<file path="src/rtl/ser_tx.sv">
// Parallel-to-serial transmitter: loads one WIDTH-bit word every WIDTH enabled
// cycles and shifts it out one bit per cycle, substituting IDLE_WORD on a miss.
module ser_tx #(
  parameter int unsigned        WIDTH     = 10,
  parameter bit                 LSB_FIRST = 1'b0,
  parameter logic [WIDTH-1:0]   IDLE_WORD = '0
) (
  input  logic             clk,
  input  logic             rst,
  input  logic             en,
  input  logic [WIDTH-1:0] in_data,
  input  logic             in_valid,
  output logic             in_ready,
  output logic             out,
  output logic             frame,
  output logic             underflow
);

  // Handshake: a transfer happens on a rising edge where in_valid and in_ready
  // are both high. in_ready depends only on the bit counter and en, never on
  // in_valid, so the source may hold in_valid high for any number of cycles.

  localparam int unsigned    CW   = (WIDTH > 1) ? $clog2(WIDTH) : 1;
  localparam logic [CW-1:0]  LAST = CW'(WIDTH - 1);

  logic [CW-1:0]    cnt;
  logic [WIDTH-1:0] shift;
  logic [WIDTH-1:0] shift_next;
  logic             load_slot;

  assign load_slot = en && (cnt == LAST);
  assign in_ready  = load_slot;

  // Shift direction is chosen so the bit on out is always the next one to send.
  always_comb begin
    shift_next = shift;
    if (LSB_FIRST) begin
      shift_next = {1'b0, shift[WIDTH-1:1]};
    end else begin
      shift_next = {shift[WIDTH-2:0], 1'b0};
    end
  end

  // Reset parks the counter on the last bit so the first enabled cycle loads.
  always_ff @(posedge clk or posedge rst) begin
    if (rst) begin
      cnt       <= LAST;
      shift     <= '0;
      frame     <= 1'b0;
      underflow <= 1'b0;
    end else if (en) begin
      cnt       <= (cnt == LAST) ? '0 : cnt + CW'(1);
      frame     <= load_slot;
      underflow <= load_slot && !in_valid;
      if (load_slot) begin
        shift <= in_valid ? in_data : IDLE_WORD;
      end else begin
        shift <= shift_next;
      end
    end
  end

  assign out = LSB_FIRST ? shift[0] : shift[WIDTH-1];

endmodule

</file>
<file path="config.mk">
export PLATFORM = asap7
export DESIGN_NAME = ser_tx
export DESIGN_NICKNAME = d
export VERILOG_FILES = /design/src/rtl/ser_tx.sv
export SDC_FILE = /design/constraint.sdc
export NUM_CORES = 1
export LEC_CHECK = 0
export ABC_AREA = 1
export BUFFER_PORTS_ARGS = -buffer_cell BUFx2_ASAP7_75t_R
export CORE_MARGIN = 1.2
export CORE_UTILIZATION = 57
export CORNER = BC
export CTS_BUF_LIST = BUFx4_ASAP7_75t_R
export CTS_CLUSTER_SIZE = 40
export DETAILED_ROUTE_END_ITERATION = 6
export GPL_TIMING_DRIVEN = 1
export PLACE_DENSITY = 0.91
export SLEW_MARGIN = 20
export SYNTH_ARGS = -nofsm -noshare
export SYNTH_HDL_FRONTEND = slang
export SYNTH_SLANG_ARGS = --single-unit
</file>
<file path="constraint.sdc">
# times in ps, capacitances in fF
create_clock -name clk -period 210 [get_ports clk]
set_clock_uncertainty 20 [all_clocks]
set_input_delay 31.5 -clock clk [delete_from_list [all_inputs] [get_ports clk]]
set_output_delay 31.5 -clock clk [all_outputs]
set_load 1 [all_outputs]
</file>
<file path="asap7_excerpts/config.mk">
# Some lines of asap7/config.mk
# The design's config.mk overrides what is set with ?=.
export DONT_USE_CELLS          = *x1p*_ASAP7* *xp*_ASAP7*
export DONT_USE_CELLS          += SDF* ICG*
export IO_PLACER_H             ?= M4
export IO_PLACER_V             ?= M5
export MIN_ROUTING_LAYER       ?= M2
export MIN_CLK_ROUTING_LAYER   ?= M4
export MAX_ROUTING_LAYER       ?= M7
</file>
<file path="asap7_excerpts/tech.lef">
# Some lines of asap7/lef/asap7_tech_1x_201209.lef
LAYER M2
  TYPE ROUTING ;
  DIRECTION HORIZONTAL ;
  WIDTH 0.018 ;
  PITCH 0.045 0.036 ;
END M2
LAYER M3
  TYPE ROUTING ;
  DIRECTION VERTICAL ;
  PITCH 0.036 ;
  WIDTH 0.018 ;
END M3
LAYER M4
  TYPE ROUTING ;
  DIRECTION HORIZONTAL ;
  PITCH 0.048 ;
  WIDTH 0.024 ;
END M4
LAYER M5
  TYPE ROUTING ;
  DIRECTION VERTICAL ;
  PITCH 0.048 ;
  WIDTH 0.024 ;
END M5
LAYER M6
  TYPE ROUTING ;
  DIRECTION HORIZONTAL ;
  PITCH 0.064 ;
  WIDTH 0.032 ;
END M6
LAYER M7
  TYPE ROUTING ;
  DIRECTION VERTICAL ;
  PITCH 0.064 ;
  WIDTH 0.032 ;
  TYPE ROUTING ;
  DIRECTION VERTICAL ;
END M7
# Some lines of asap7/lef/asap7sc7p5t_28_R_1x_220121a.lef
SITE asap7sc7p5t
  CLASS CORE ;
  SIZE 0.054 BY 0.270 ;
END asap7sc7p5t
</file>
<file path="asap7_excerpts/setRC.tcl">
# Some lines of asap7/setRC.tcl
# Resistance in kohm and capacitance in fF, per um of wire. Final timing uses extracted values instead.
set_layer_rc -layer M2 -resistance 4.62311E-02 -capacitance 1.84542E-01
set_layer_rc -layer M3 -resistance 3.63251E-02 -capacitance 1.53955E-01
set_layer_rc -layer M4 -resistance 2.03083E-02 -capacitance 1.89434E-01
set_layer_rc -layer M5 -resistance 1.93005E-02 -capacitance 1.71593E-01
set_layer_rc -layer M6 -resistance 1.18619E-02 -capacitance 1.76146E-01
set_layer_rc -layer M7 -resistance 1.25311E-02 -capacitance 1.47030E-01
set_wire_rc -signal -resistance 3.23151E-02 -capacitance 1.73323E-01
set_wire_rc -clock -resistance 5.13971E-02 -capacitance 1.44549E-01
</file>
<file path="asap7_excerpts/cells.lib">
/* An excerpt, not the whole library; the values are those that the flow read. It holds, for a
   selection of cell families, the type with the most total area after synthesis (run 1). It also
   covers part of the worst setup path after layout (run 1). Delay tables are given for some arcs of
   that path. The other tables are samples, cut to their first index points. Units and nominal
   conditions, the same in each file, are given once. Everything else is left out. */
/* asap7/lib/NLDM/asap7sc7p5t_AO_RVT_FF_nldm_211120.lib.gz */
library (asap7sc7p5t_AO_RVT_FF_nldm_211120) {
  delay_model : table_lookup;
  capacitive_load_unit (1,ff);
  leakage_power_unit : "1pW";
  time_unit : "1ps";
  voltage_unit : "1V";
  nom_temperature : 0;
  nom_voltage : 0.77;
  operating_conditions (PVT_0P77V_0C) {
    process : 1;
    temperature : 0;
    voltage : 0.77;
  }
  cell (AOI21x1_ASAP7_75t_R) {
    area : 0.11664;
    leakage_power () {
      value : 80.7926;
    }
    pin (Y) {
      direction : output;
      function : "(!A1 * !B) + (!A2 * !B)";
    }
    pin (A1) {
      direction : input;
      capacitance : 1.23979;
      rise_capacitance : 1.22328;
      fall_capacitance : 1.23979;
    }
    pin (A2) {
      direction : input;
      capacitance : 1.08977;
      rise_capacitance : 1.08884;
      fall_capacitance : 1.08977;
    }
    pin (B) {
      direction : input;
      capacitance : 1.24162;
      rise_capacitance : 1.24162;
      fall_capacitance : 1.23913;
    }
  }
}
/* asap7/lib/NLDM/asap7sc7p5t_SIMPLE_RVT_FF_nldm_211120.lib.gz */
library (asap7sc7p5t_SIMPLE_RVT_FF_nldm_250407) {
  lu_table_template (delay_template_7x7) {
    variable_1 : input_net_transition;
    variable_2 : total_output_net_capacitance;
  }
  power_lut_template (power_template_7x7) {
    variable_1 : input_transition_time;
    variable_2 : total_output_net_capacitance;
  }
  cell (AND2x2_ASAP7_75t_R) {
    area : 0.08748;
    cell_leakage_power : 91.3895;
    leakage_power () {
      value : 91.3895;
    }
    pin (Y) {
      direction : output;
      function : "(A * B)";
    }
    pin (A) {
      direction : input;
      capacitance : 0.565527;
      rise_capacitance : 0.565527;
      fall_capacitance : 0.554236;
    }
    pin (B) {
      direction : input;
      capacitance : 0.577011;
      rise_capacitance : 0.576139;
      fall_capacitance : 0.577011;
    }
  }
  cell (NAND3x1_ASAP7_75t_R) {
    area : 0.16038;
    cell_leakage_power : 109.163;
    leakage_power () {
      value : 109.163;
    }
    pin (Y) {
      direction : output;
      function : "(!A) + (!B) + (!C)";
      internal_power () {
        related_pin : "C";
        rise_power (power_template_7x7) {
          index_1 ("5, 10");
          index_2 ("0.72, 1.44, 2.88");
          values ( \
            "1.21546, 1.2178, 1.21915", \
            "1.19615, 1.19833, 1.20364" \
          );
        }
      }
    }
    pin (A) {
      direction : input;
      capacitance : 1.42068;
      rise_capacitance : 1.41627;
      fall_capacitance : 1.42068;
    }
    pin (B) {
      direction : input;
      capacitance : 1.38196;
      rise_capacitance : 1.38196;
      fall_capacitance : 1.33708;
    }
    pin (C) {
      direction : input;
      capacitance : 1.33341;
      rise_capacitance : 1.33341;
      fall_capacitance : 1.28371;
    }
  }
  cell (NOR2x1_ASAP7_75t_R) {
    area : 0.08748;
    cell_leakage_power : 45.8729;
    leakage_power () {
      value : 45.8729;
    }
    pin (Y) {
      direction : output;
      function : "(!A * !B)";
      timing () {
        related_pin : "B";
        timing_sense : negative_unate;
        timing_type : combinational;
        cell_rise (delay_template_7x7) {
          index_1 ("5, 10, 20, 40, 80, 160, 320");
          index_2 ("0.72, 1.44, 2.88, 5.76, 11.52, 23.04, 46.08");
          values ( \
            "5.97304, 7.93538, 11.7201, 19.1487, 33.8854, 63.3077, 122.093", \
            "7.35075, 9.4301, 13.2457, 20.7021, 35.4657, 64.9064, 123.721", \
            "9.11875, 11.9025, 16.3684, 23.8618, 38.6546, 68.128, 126.977", \
            "11.4874, 15.1058, 20.9371, 30.0901, 45.1159, 74.5354, 133.43", \
            "14.5919, 19.3293, 27.0275, 39.0425, 57.5385, 87.6138, 146.398", \
            "18.7822, 24.9336, 34.8863, 50.7146, 75.1764, 112.421, 172.605", \
            "24.3169, 32.3296, 45.2711, 65.9873, 98.0907, 147.468, 222.148" \
          );
        }
      }
    }
    pin (A) {
      direction : input;
      capacitance : 1.08944;
      rise_capacitance : 1.05275;
      fall_capacitance : 1.08944;
    }
    pin (B) {
      direction : input;
      capacitance : 1.10419;
      rise_capacitance : 1.10419;
      fall_capacitance : 1.10223;
    }
  }
}
/* asap7/lib/NLDM/asap7sc7p5t_SEQ_RVT_FF_nldm_220123.lib */
library (asap7sc7p5t_SEQ_RVT_FF_nldm_220123) {
  lu_table_template (delay_template_7x7) {
    variable_1 : input_net_transition;
    variable_2 : total_output_net_capacitance;
  }
  power_lut_template (passive_power_template_7x1) {
    variable_1 : input_transition_time;
  }
  cell (DFFASRHQNx1_ASAP7_75t_R) {
    area : 0.37908;
    leakage_power () {
      value : 190.671;
    }
    pin (QN) {
      direction : output;
      function : "IQN";
      timing () {
        related_pin : "CLK";
        timing_sense : non_unate;
        timing_type : rising_edge;
        cell_fall (delay_template_7x7) {
          index_1 ("5, 10, 20, 40, 80, 160, 320");
          index_2 ("0.72, 1.44, 2.88, 5.76, 11.52, 23.04, 46.08");
          values ( \
            "36.5224, 40.4407, 46.7566, 56.3899, 71.9257, 99.6584, 153.253", \
            "38.0546, 41.9779, 48.2945, 57.9249, 73.4601, 101.169, 154.744", \
            "40.8568, 44.7739, 51.0991, 60.73, 76.2625, 103.966, 157.508", \
            "45.0069, 48.9207, 55.2367, 64.8754, 80.4174, 108.155, 161.747", \
            "50.5199, 54.4289, 60.7485, 70.3828, 85.9414, 113.695, 167.257", \
            "57.7569, 61.6462, 67.9493, 77.5765, 93.1119, 120.851, 174.49", \
            "66.8251, 70.6945, 76.9778, 86.5942, 102.135, 129.85, 183.41" \
          );
        }
      }
    }
    pin (CLK) {
      direction : input;
      capacitance : 0.503152;
      rise_capacitance : 0.503152;
      fall_capacitance : 0.502958;
      internal_power () {
        when : "(!D * !RESETN * !SETN * !QN)";
        rise_power (passive_power_template_7x1) {
          index_1 ("5, 10, 20");
          values ( \
            "0.3345, 0.32966, 0.324972" \
          );
        }
      }
    }
    pin (D) {
      direction : input;
      capacitance : 0.623429;
      rise_capacitance : 0.623429;
      fall_capacitance : 0.620511;
    }
    pin (RESETN) {
      direction : input;
      capacitance : 0.802909;
      rise_capacitance : 0.802909;
      fall_capacitance : 0.800303;
    }
    pin (SETN) {
      direction : input;
      capacitance : 1.16446;
      rise_capacitance : 1.16211;
      fall_capacitance : 1.16446;
    }
    ff (IQN,IQNN) {
      clear : "!SETN";
      clocked_on : "CLK";
      next_state : "!D";
      preset : "!RESETN";
    }
  }
}
</file>
## After elaboration in Yosys (flattened, before gate mapping)

Cells that the tools add are included.
Widths: inputs -> output; s select.

- Memories: 0
- Word-level logic and storage cells: 12
- Latch bits: 0
- Input bits: 14
- ROM bits: 0
- RAM bits: 0
- Flip-flop bits (word level): 16

- Muxes and demuxes: 3
- Bitwise logic cells: 0
- Div/mod/pow operators: 0
- Add/sub/neg operators: 1
- Magnitude comparators: 0
- Multiply operators: 0
- Equality and inequality tests: 1
- Shifts and indexed selects: 0
- Reductions and logical operators: 3

Operators with widths:

| kind | number |
|---|---|
| $mux 10 | 2 |
| $add 4x1->4 const B | 1 |
| $eq 4x4->1 const B | 1 |
| $mux 4 | 1 |
| $logic_and 1x1->1 | 2 |
| $logic_not 1->1 | 1 |

## Longest topological paths before layout

Gate-level depths: netlist (run 1).

- Depth in word-level cells: 3
- Gate-level depth with buffers: 7
- Depth with buffers taken out: 5

## Least setup slack after synthesis (run 1)

No wires, ideal clock.

- Path kind: register -> register
- Start point: register cnt[3]
- End point: register shift[7]
- Path slack: 51.4 ps
- Stages on the path, launching flop included: 7
- Period minus slack after synthesis: 158.6 ps
- Data arrival time: 123.7 ps
- Library setup time: 14.9 ps
- Data required time: 175.1 ps
- Path through: DFFASRHQNx1 -> INVx1 -> NAND2x1 -> NOR2x2 -> BUFx12f -> NAND3x1 -> NAND2x2

- Cells in the longest elaborated chain, start to end: 3

Ends and longest elaborated chain:

| element | line | text |
|---|---|---|
| start: declaration | 26 | `logic [CW-1:0] cnt;` |
| start signal: assignment | 52 | `cnt <= (cnt == LAST) ? '0 : cnt + CW'(1);` |
| $eq 4x4->1 | 31 | `assign load_slot = en && (cnt == LAST);` |
| $logic_and 1x1->1 | 31 |  |
| $mux 10 | 55 | `if (load_slot) begin` |
| end signal: assignment | 56 | `shift <= in_valid ? in_data : IDLE_WORD;` |
| end signal: assignment | 58 | `shift <= shift_next;` |
| end: declaration | 27 | `logic [WIDTH-1:0] shift;` |

No other way between the ends.
A chain may end at the register's enable or synchronous reset.

## Final worst setup path (run 1)

- Start point: register cnt[0]
- End point: output port in_ready

- Cells in the longest elaborated chain, start to end: 2

Ends and longest elaborated chain:

| element | line | text |
|---|---|---|
| $eq 4x4->1 | 31 |  |
| $logic_and 1x1->1 | 31 |  |
| end: declaration | 13 | `output logic in_ready,` |

No other way between the ends.

## Use of the excerpt's cells after synthesis (run 1)

Instances and area:

| library cell | number | area of all instances (um2) |
|---|---|---|
| DFFASRHQNx1 | 16 | 6.065 |
| NAND3x1 | 10 | 1.604 |
| AOI21x1 | 12 | 1.400 |
| NOR2x1 | 11 | 0.962 |
| AND2x2 | 9 | 0.787 |
| other types (19) | 55 | 5.788 |
| total | 113 | 16.607 |

## Worst setup path after layout (run 1), arc by arc

Loads are pin plus wire capacitance. Wire resistance can move a delay away from a plain table lookup.

- Path kind: register -> output
- Launch clock arrival: 37.2 ps

Arc by arc:

| library cell | timing arc | transitions | input wire delay (ps) | slew at the input (ps) | fanout | output load (fF) | arc delay (ps) |
|---|---|---|---|---|---|---|---|
| DFFASRHQNx1 | CLK->QN | rise->fall | 0.0 | 14.3 | 3 | 4.62 | 55.1 |
| NOR2x1 | B->Y | fall->rise | 0.2 | 37.3 | 2 | 2.14 | 17.3 |
| AND3x1 | C->Y | rise->rise | 0.2 | 23.1 | 2 | 2.10 | 23.9 |
| BUFx2 | A->Y | rise->rise | 0.1 | 17.6 | 1 | 1.13 | 15.9 |

- Data arrival time: 150.1 ps
- Data required time: 158.5 ps
- Path slack: 8.4 ps

==> impl_metrics.py, run 1 <==
metrics = {
    "outcome": {
        "status": "finished clean",
    },
    "worst_setup_path": {
        "timing_worst_setup_path_type": "reg -> out",
        "critPathCaptureType": "output port",
        "worstPathRequired_ps": 159,
        "cp_max_fo": 3,
        "cp-start-kind": "register",
        "crit_arrival_ps": 150,
    },
    "synthesis": {
        "synth_async_sr_flop_share": 1.00,
        "post_synth_inst_count": 113,
        "synthesis.area_um2": 16.6,
        "synth.avg_cell_area_um2": 0.147,
        "yosys_register_bits": 16,
        "ys_warn_count": 1,
        "portion_of_the_post_synthesis_area_used_by_sequential_elements": 0.365,
        "synth_cell_type_count": 24,
        "ys.flop_type": "DFFASRHQNx1_ASAP7_75t_R",
    },
    "layout": {
        "finalNonFillerCells": 188,
        "mostFrequentLayoutCells": "BUFx2_ASAP7_75t_R, INVx1_ASAP7_75t_R, DFFASRHQNx1_ASAP7_75t_R, TIEHIx1_ASAP7_75t_R, AOI21x1_ASAP7_75t_R",
        "fin_nets": 165,
        "diodes": 0,
        "layout_commonest_cell": "BUFx2_ASAP7_75t_R",
        "layout-drive-gt1-share": 0.373,
        "areaGrowthSynthToFinish_pct": 16.8,
    },
    "routing": {
        "total_routed_length_um": 248,
        "total_drc_errors_in_the_routed_layout": 0,
        "vias": 1004,
        "first_pass_iters": 2,
        "drt-initial-drc-count": 9,
        "post_drt_wl_per_cell_um": 1.32,
        "drt.antenna.violating_nets": 0,
        "via_density_per_instance": 5.34,
    },
    "timing": {
        "post-route-period-util": 0.960,
        "timing_max_transition_violations_final": 0,
        "maximum_operating_frequency_mhz": 4960,
        "max_slew_margin": 0.677,
        "setup_violating_endpoint_count_in_the_final_report": 0,
        "rsz0062_at_grt": "false",
        "transition_time_of_the_tightest_slew_check_pin_ps": 103,
        "hold_viol": 0,
        "fin_tns_setup_ps": 0,
        "final_period_minus_worst_setup_slack_ps": 202,
    },
    "power": {
        "power.clock.fraction": 0.169,
        "power_frac_seq": 0.379,
        "peakVddDrop_v": 0.00959,
        "design_power_total_mw": 0.441,
        "power_switching_share": 0.421,
        "internal_power_mw": 0.255,
        "p_leak_nw": 9.65,
        "combinational_share_of_power": 0.452,
        "net-switching-power_mw": 0.186,
        "power_per_cell_area_mw_per_mm2": 22700,
    },
    "global_route": {
        "grt_first_pass_wirelength_um": 413,
        "overflow_left_after_global_routing": 0,
        "grt_start_max_net_pins": 17,
        "groute.usage.overall": 0.0544,
        "via_count_of_the_first_global_routing_pass": 1008,
    },
    "die": {
        "vertical_extent_of_the_die_um": 7.80,
        "core_um2": 27.4,
        "floorplan.initialDensity": 0.606,
        "die_footprint_um2": 60.8,
        "rows": 19,
        "floorplan.die.width_um": 7.80,
        "design.portCount": 18,
    },
    "clocking": {
        "resized_cells_post_cts": 0,
        "clock-root-buffer": "BUFx4_ASAP7_75t_R",
        "cts.path.max_buffers": 2,
        "tritoncts.num_buffers": 3,
        "clkSinkCount": 16,
        "clkLatencyLatePin_ps": 38,
        "tritoncts": "done",
        "maximum_level_of_the_cts_h_tree": 1,
        "clkSlewWorstSetupHoldPaths_ps": 14,
    },
    "placed_design": {
        "buffers_on_ports": 17,
        "placed_instances": 179,
        "detailed_place_hpwl_um": 196,
        "place.gp.congestion": 0.472,
    },
    "min_path": {
        "hp-class": "in -> reg",
    },
    "flow_run": {
        "cap_viol_max_count": 0,
    },
}
power by group through the flow:
stage	logic [mW]	registers [mW]	clock network [mW]
floorplan	0.202	0.161	0
global placement	0.193	0.168	0
detailed placement	0.198	0.170	0
CTS	0.200	0.167	0.0749
global route	0.209	0.169	0.0794
finish	0.199	0.167	0.0744
worst max-delay path: stages (launching register included):
cell and delay (ps):
DFFASRHQNx1_ASAP7_75t_R 55, NOR2x1_ASAP7_75t_R 17, AND3x1_ASAP7_75t_R 24, BUFx2_ASAP7_75t_R 16
cell type report:
type,instances,area (µm²)
fillers,133,8.03
tie cells,16,0.700
inverters,18,0.889
repair buffers,26,1.95
well taps,38,1.11
clock inverters,1,0.0583
clock buffers,3,0.306
flip-flops and latches,16,6.07
multi-input cells,70,8.31
metrics by stage:
stage / setup WS (ps) / utilization / hold WS, ps / area, µm²
finish: 8.36 / 0.707 / 2.43 / 19.4
global route: 2.98 / 0.707 / 2.14 / 19.4
CTS: 7.81 / 0.707 / 0.778 / 19.4
detailed placement: 36.1 / 0.680 / 19.4 / 18.7
global placement: 38.5 / 0.680 / 19.0 / 18.7
floorplan: 51.4 / - / 13.4 / 17.3
path summary, 6_finish.rpt:
path / from / endpoint / slack, ps / depth (start not counted)
worst max-delay path: cnt[0]$_DFFE_PP1P_ / in_ready / 8 / 3
worst min-delay path: in_valid / underflow$_DFFE_PP0P_ / 2 / 3
worst max register to register: cnt[3]$_DFFE_PP1P_ / shift[2]$_DFFE_PP0P_ / 33 / 5
worst min register to register: frame$_DFFE_PP0P_ / frame$_DFFE_PP0P_ / 20 / 1
max in group asynchronous: rst / cnt[0]$_DFFE_PP1P_ / 119 / 3
min in group asynchronous: rst / frame$_DFFE_PP0P_ / 7 / 3
timing repair:
item / 4_1_cts / 5_1_grt
hold endpoints to repair: 17 / 0
setup buffers: 0 / 0
hold buffers: 5 / 0
per-layer routing:
metal | wire (µm) | up-vias | part of all wire | global-route usage
M1 | - | 400 | - | -
M2 | 81 | 544 | 0.33 | 0.0996
M3 | 137 | 47 | 0.55 | 0.123
M4 | 15 | 13 | 0.060 | 0.0118
M5 | 13 | 0 | 0.052 | 0.0292
M6 | 0 | 0 | 0 | 0
M7 | 0 | - | 0 | 0
cell families (layout without fill, tap and decap cells):
logic type	after synthesis	in the layout	synth area share
simple gates	51	51	0.359
xor+xnor	2	2	0.0193
buf+inv	26	48	0.132
other cells	1	16	0.00263
flops	16	16	0.365
compound gates	17	17	0.122
flip-flops by register name, summed over array words and instances (netlist names):
register	count
frame	1
shift	10
underflow	1
cnt	4
Yosys cell counts, types with 2 or more instances:
library cell / number / area, µm²
BUFx6f_ASAP7_75t_R: 4 / 0.583
NAND2x2_ASAP7_75t_R: 10 / 1.46
NAND3x1_ASAP7_75t_R: 10 / 1.60
AND3x1_ASAP7_75t_R: 2 / 0.175
NOR2x1_ASAP7_75t_R: 11 / 0.962
NAND2x1_ASAP7_75t_R: 6 / 0.525
INVx1_ASAP7_75t_R: 16 / 0.700
BUFx12f_ASAP7_75t_R: 2 / 0.525
AOI21x1_ASAP7_75t_R: 12 / 1.40
AND2x2_ASAP7_75t_R: 9 / 0.787
DFFASRHQNx1_ASAP7_75t_R: 16 / 6.07
OAI21x1_ASAP7_75t_R: 3 / 0.350
Note: power is estimated with default switching activity, not from simulation.
==> run 2: changes to the inputs <==
Settings changed: BUFFER_PORTS_ARGS -buffer_cell BUFx2_ASAP7_75t_R to -buffer_cell BUFx4_ASAP7_75t_R, CTS_CLUSTER_SIZE 40 to unset.
==> run 2 against run 1 <==
- flip-flop and latch count unchanged
- sequential power down 2%
- die area unchanged
- total power up 2.4%
- clock power down 1%
- final cell count unchanged
- routed wire length down 6.5%
- count of clock-buffer cells in the layout unchanged
- setup slack worse by 3.7 ps
- critical path depth unchanged
- cell area up 2.9%
- critical path type unchanged
==> impl_metrics.py, run 2 (same netlist as run 1, synthesis figures left out) <==
metrics = {
    "timing": {
        "setup_violating_endpoint_count_in_the_final_report": 0,
        "rsz0062_at_grt": "false",
        "post-route-period-util": 0.978,
        "max_slew_margin": 0.752,
        "final_period_minus_worst_setup_slack_ps": 205,
        "hold_viol": 0,
        "timing_max_transition_violations_final": 0,
        "fin_tns_setup_ps": 0,
        "finalWorstSetupSlack_ps": 4.62,
        "transition_time_of_the_tightest_slew_check_pin_ps": 79.5,
        "maximum_operating_frequency_mhz": 4870,
    },
    "clocking": {
        "clkLatencyLatePin_ps": 37,
        "cts.path.max_buffers": 2,
        "tritoncts.num_buffers": 3,
        "clkSlewWorstSetupHoldPaths_ps": 14,
        "tritoncts": "done",
        "maximum_level_of_the_cts_h_tree": 1,
        "resized_cells_post_cts": 0,
        "clkSinkCount": 16,
        "clock-root-buffer": "BUFx4_ASAP7_75t_R",
    },
    "worst_setup_path": {
        "critPathCaptureType": "output port",
        "r2r.worst_path.cells": 5,
        "cp_max_fo": 4,
        "path_delay_family": "flip-flops",
        "worst-r2r-setup-slack_ps": 33,
        "timing_worst_setup_path_type": "reg -> out",
        "worst_path_max_delay_cell": "DFFASRHQNx1_ASAP7_75t_R",
        "crit_buf_inv": 1,
        "worstPathRequired_ps": 159,
        "crit_arrival_ps": 154,
        "delay_of_the_slowest_critical_path_stage_ps": 54,
        "critical_path_cell_by_cell": "AND2x4, AND3x1, BUFx4",
        "r2r_end": "shift[9]$_DFFE_PP0P_",
        "cp-start-kind": "register",
        "reg2reg_from": "cnt[3]$_DFFE_PP1P_",
    },
    "layout": {
        "mostFrequentLayoutCells": "BUFx4_ASAP7_75t_R, INVx1_ASAP7_75t_R, DFFASRHQNx1_ASAP7_75t_R, TIEHIx1_ASAP7_75t_R, AOI21x1_ASAP7_75t_R",
        "diodes": 0,
        "areaGrowthSynthToFinish_pct": 20.2,
        "max_ffs_per_register": 10,
        "register_bank_with_the_most_flops": "shift",
        "reg.largest.list": "shift x10, cnt x4",
        "layout_commonest_cell": "BUFx4_ASAP7_75t_R",
        "layout-drive-gt1-share": 0.373,
        "fin_nets": 165,
    },
    "power": {
        "combinational_share_of_power": 0.476,
        "power_switching_share": 0.411,
        "peakVddDrop_v": 0.00989,
        "power_frac_seq": 0.361,
        "net-switching-power_mw": 0.185,
        "power_per_cell_area_mw_per_mm2": 22600,
        "power.clock.fraction": 0.163,
        "internal_power_mw": 0.266,
        "p_leak_nw": 10.3,
    },
    "global_route": {
        "via_count_of_the_first_global_routing_pass": 999,
        "grt_first_pass_wirelength_um": 421,
        "overflow_left_after_global_routing": 0,
        "grt_start_max_net_pins": 24,
        "groute.usage.overall": 0.0538,
    },
    "min_path": {
        "hp-class": "in -> async",
    },
    "routing": {
        "drt-initial-drc-count": 47,
        "m3_length_um": 125,
        "total_drc_errors_in_the_routed_layout": 0,
        "total_routed_length_um": 232,
        "drt.antenna.violating_nets": 0,
        "vias": 953,
        "post_drt_wl_per_cell_um": 1.23,
        "routedLengthm2_um": 77,
        "first_pass_iters": 2,
        "via_density_per_instance": 5.07,
        "detailroute.wirelength.m4_um": 15,
    },
    "flow_run": {
        "cap_viol_max_count": 0,
    },
    "die": {
        "floorplan.die.width_um": 7.80,
        "die_footprint_um2": 60.8,
        "floorplan.initialDensity": 0.606,
        "vertical_extent_of_the_die_um": 7.80,
        "core_um2": 27.4,
        "rows": 19,
        "design.portCount": 18,
    },
    "placed_design": {
        "place.gp.congestion": 0.458,
        "detailed_place_hpwl_um": 193,
        "preCtsSetupSlack_ps": 36.2,
        "buffers_on_ports": 17,
    },
    "outcome": {
        "status": "finished clean",
    },
}
-- run 2: worst max-delay path by stage --
stage / from / to / slack, ps / cells past startpoint
after floorplan: cnt[3]$_DFFE_PP1P_ / shift[7]$_DFFE_PP0P_ / 51 / 6
after detailed placement: cnt[2]$_DFFE_PP0P_ / shift[3]$_DFFE_PP0P_ / 36 / 4
after global placement: cnt[2]$_DFFE_PP0P_ / shift[9]$_DFFE_PP0P_ / 39 / 4
after CTS: cnt[0]$_DFFE_PP1P_ / in_ready / 2 / 3
after global routing: cnt[2]$_DFFE_PP0P_ / in_ready / 0.2 / 3
final: cnt[2]$_DFFE_PP0P_ / in_ready / 5 / 3
-- run 2: power by group through the flow --
stage / combinational, mW / sequential (mW) / clock, mW
after detailed placement: 0.204 / 0.170 / 0
after floorplan: 0.202 / 0.161 / 0
after global routing: 0.225 / 0.165 / 0.0773
final: 0.215 / 0.163 / 0.0736
after CTS: 0.206 / 0.167 / 0.0746
after global placement: 0.200 / 0.168 / 0
-- run 2: layout make-up --
type | count | area (µm²)
clock buffers | 3 | 0.306
clock inverters | 1 | 0.0583
fillers | 139 | 7.46
inverters | 18 | 0.889
multi-input cells | 70 | 8.31
flip-flops and latches | 16 | 6.07
well taps | 38 | 1.11
tie cells | 16 | 0.700
repair buffers | 26 | 2.52
-- run 2: worst min-delay path: stages --
cell               delay [ps]
BUFx2_ASAP7_75t_R          10
BUFx4_ASAP7_75t_R          17
INVx1_ASAP7_75t_R          22
-- run 2: repair_timing --
action,CTS,global route
setup buffers,0,1
hold endpoints to repair,10,0
endpoints found under the setup margin,0,1
hold buffers,4,0
-- run 2: per-layer routing --
metal  vias to the layer above  share of wire  GRT usage
M1                         400              -          -
M2                         500           0.33      0.105
M3                          42           0.54      0.119
M4                          11          0.065     0.0111
M5                           0          0.060     0.0256
M6                           0              0          0
M7                           -              0          0
-- run 2: per-stage QoR --
step	cells	total power, mW	cell area, µm²	util	hold slack, ps
after floorplan	128	0.363	17.3	-	13.4
after global placement	179	0.368	19.2	0.701	18.8
after detailed placement	179	0.374	19.2	0.701	19.0
after CTS	187	0.448	19.9	0.725	0.528
after global routing	188	0.468	20.0	0.728	0.850
final	188	0.451	20.0	0.728	0.561
==> run 3: changes to the inputs <==
Settings changed: CORE_ASPECT_RATIO set to 0.6.
Clock period 210 ps to 230 ps, I/O delays scaled along.
==> run 3 against run 2 <==
- sequential share of layout area increased by 0.94 points
- via count is 4.8% higher
- sequential power is 4% lower
- non-clock buffer count down 3
- utilization rose by 1.3 points
- count of clock-buffer cells in the layout unchanged
- clock power shrank 7.3%
==> impl_metrics.py, run 3 (same netlist as run 1, synthesis figures left out) <==
metrics = {
    "layout": {
        "layout_commonest_cell": "BUFx4_ASAP7_75t_R",
        "layout-drive-gt1-share": 0.361,
        "fin_nets": 162,
        "mostFrequentLayoutCells": "BUFx4_ASAP7_75t_R, INVx1_ASAP7_75t_R, DFFASRHQNx1_ASAP7_75t_R, TIEHIx1_ASAP7_75t_R, AOI21x1_ASAP7_75t_R",
        "diodes": 0,
        "fillerInstances": 133,
        "max_ffs_per_register": 10,
        "reg.largest.list": "shift x10, cnt x4",
        "register_bank_with_the_most_flops": "shift",
        "areaGrowthSynthToFinish_pct": 16.6,
    },
    "routing": {
        "drt.antenna.violating_nets": 0,
        "detailroute.wirelength.m4_um": 19,
        "drt-initial-drc-count": 14,
        "m3_length_um": 125,
        "total_routed_length_um": 247,
        "via_density_per_instance": 5.71,
        "post_drt_wl_per_cell_um": 1.41,
        "first_pass_iters": 2,
        "routedLengthm2_um": 90,
        "total_drc_errors_in_the_routed_layout": 0,
        "vias": 999,
    },
    "power": {
        "design_power_total_mw": 0.403,
        "peakVddDrop_v": 0.00361,
        "p_leak_nw": 10.1,
        "power_per_cell_area_mw_per_mm2": 20800,
    },
    "worst_setup_path": {
        "r2r_end": "shift[6]$_DFFE_PP0P_",
        "critical_path_cell_by_cell": "NOR2x1, AND3x1, BUFx4",
        "cp_max_fo": 6,
        "cp-start-kind": "register",
        "delay_of_the_slowest_critical_path_stage_ps": 66,
        "reg2reg_from": "cnt[0]$_DFFE_PP1P_",
        "worstPathRequired_ps": 176,
        "timing_worst_setup_path_type": "reg -> out",
        "r2r.worst_path.cells": 4,
        "worst-r2r-setup-slack_ps": 41,
        "worst_path_max_delay_cell": "DFFASRHQNx1_ASAP7_75t_R",
        "critPathCaptureType": "output port",
        "crit_arrival_ps": 167,
    },
    "min_path": {
        "hp-class": "in -> reg",
        "hold_depth": 4,
        "hold_start": "in_data[0]",
        "hold-path-endpoint": "shift[0]$_DFFE_PP0P_",
    },
    "die": {
        "core_um2": 26.1,
        "vertical_extent_of_the_die_um": 6.58,
        "rows": 14,
        "floorplan.die.width_um": 9.37,
        "floorplan.initialDensity": 0.636,
        "die_footprint_um2": 61.7,
        "design.portCount": 18,
    },
    "global_route": {
        "grt_start_max_net_pins": 15,
        "via_count_of_the_first_global_routing_pass": 1014,
        "groute.usage.overall": 0.0573,
        "overflow_left_after_global_routing": 0,
        "grt_first_pass_wirelength_um": 442,
    },
    "timing": {
        "final_period_minus_worst_setup_slack_ps": 221,
        "hold_viol": 0,
        "setup_violating_endpoint_count_in_the_final_report": 0,
        "fin_tns_setup_ps": 0,
        "post-route-period-util": 0.962,
        "transition_time_of_the_tightest_slew_check_pin_ps": 82.7,
        "maximum_operating_frequency_mhz": 4520,
        "max_slew_margin": 0.741,
        "timing_max_transition_violations_final": 0,
        "rsz0062_at_grt": "false",
    },
    "clocking": {
        "cts.repair_timing.setup_buffer_count": 0,
        "tritoncts.num_buffers": 3,
        "cts.path.max_buffers": 2,
        "clkSinkCount": 16,
        "tritoncts": "done",
        "resized_cells_post_cts": 0,
        "clkSlewWorstSetupHoldPaths_ps": 14,
        "clock-root-buffer": "BUFx4_ASAP7_75t_R",
        "clkLatencyLatePin_ps": 38,
        "maximum_level_of_the_cts_h_tree": 1,
    },
    "flow_run": {
        "cap_viol_max_count": 0,
    },
    "outcome": {
        "status": "finished clean",
    },
    "placed_design": {
        "detailed_place_hpwl_um": 200,
        "place.gp.congestion": 0.500,
        "buffers_on_ports": 17,
    },
}
-- run 3: cell count changes in the layout (fill, tap and decap cells not counted) --
cell / change
BUFx6f_ASAP7_75t_R: -1
BUFx3_ASAP7_75t_R: -1
BUFx2_ASAP7_75t_R: -1
-- run 3: timing repair --
action	CTS	global route
hold buffers	3	0
endpoints found under the setup margin	0	0
endpoints found under the hold margin	9	0
-- run 3: routing by layer --
| layer | vias to the layer above | track usage | part of all wire |
|---|---|---|---|
| M1 | 394 | - | - |
| M2 | 549 | 0.113 | 0.36 |
| M3 | 43 | 0.119 | 0.51 |
| M4 | 13 | 0.0271 | 0.077 |
| M5 | 0 | 0.0209 | 0.049 |
| M6 | 0 | 0 | 0 |
| M7 | - | 0 | 0 |
-- run 3: stage by stage --
stage | worst slack [ps] | instances | utilization | cell area [µm²] | hold WS, ps
after CTS | 8.32 | 175 | 0.741 | 19.4 | 4.10
after global placement | 46.8 | 168 | 0.719 | 18.8 | 19.3
after global routing | 3.77 | 175 | 0.741 | 19.4 | 4.82
final | 8.81 | 175 | 0.741 | 19.4 | 5.56
after floorplan | 71.4 | 128 | - | 17.3 | 16.4
after detailed placement | 41.7 | 168 | 0.719 | 18.8 | 20.6
-- run 3: layout make-up --
class | instances | area, µm² | area share
well taps | 28 | 0.816 | 0.0422
clock inverters | 1 | 0.0583 | 0.00301
repair buffers | 23 | 2.22 | 0.114
flip-flops and latches | 16 | 6.07 | 0.313
inverters | 18 | 0.889 | 0.0459
clock buffers | 3 | 0.306 | 0.0158
tie cells | 16 | 0.700 | 0.0361
multi-input cells | 70 | 8.31 | 0.429
-- run 3: power breakdown --
group          leakage, nW  switching [mW]  internal, mW
Combinational         8.09          0.0987        0.0789
Clock                0.261          0.0355        0.0327
Sequential            1.70          0.0346         0.123
Total                 10.1           0.169         0.234
-- run 3: how the worst max path moves through the flow --
stage          slack (ps)              endpoint  depth (start not counted)          startpoint
6_report                9              in_ready                          3  cnt[0]$_DFFE_PP1P_
5_1_grt                 4              in_ready                          3  cnt[0]$_DFFE_PP1P_
4_1_cts                 8              in_ready                          3  cnt[0]$_DFFE_PP1P_
3_5_place_dp           42  shift[1]$_DFFE_PP0P_                          4  cnt[0]$_DFFE_PP1P_
3_3_place_gp           47  shift[2]$_DFFE_PP0P_                          4  cnt[0]$_DFFE_PP1P_
2_1_floorplan          71  shift[7]$_DFFE_PP0P_                          6  cnt[3]$_DFFE_PP1P_
-- run 3: worst max-delay path, delay by kind of cell (launching register included) --
kind	cells	cell delay [ps]
flip-flops	1	66
AND/OR/NAND/NOR	2	43
buffers and inverters	1	20
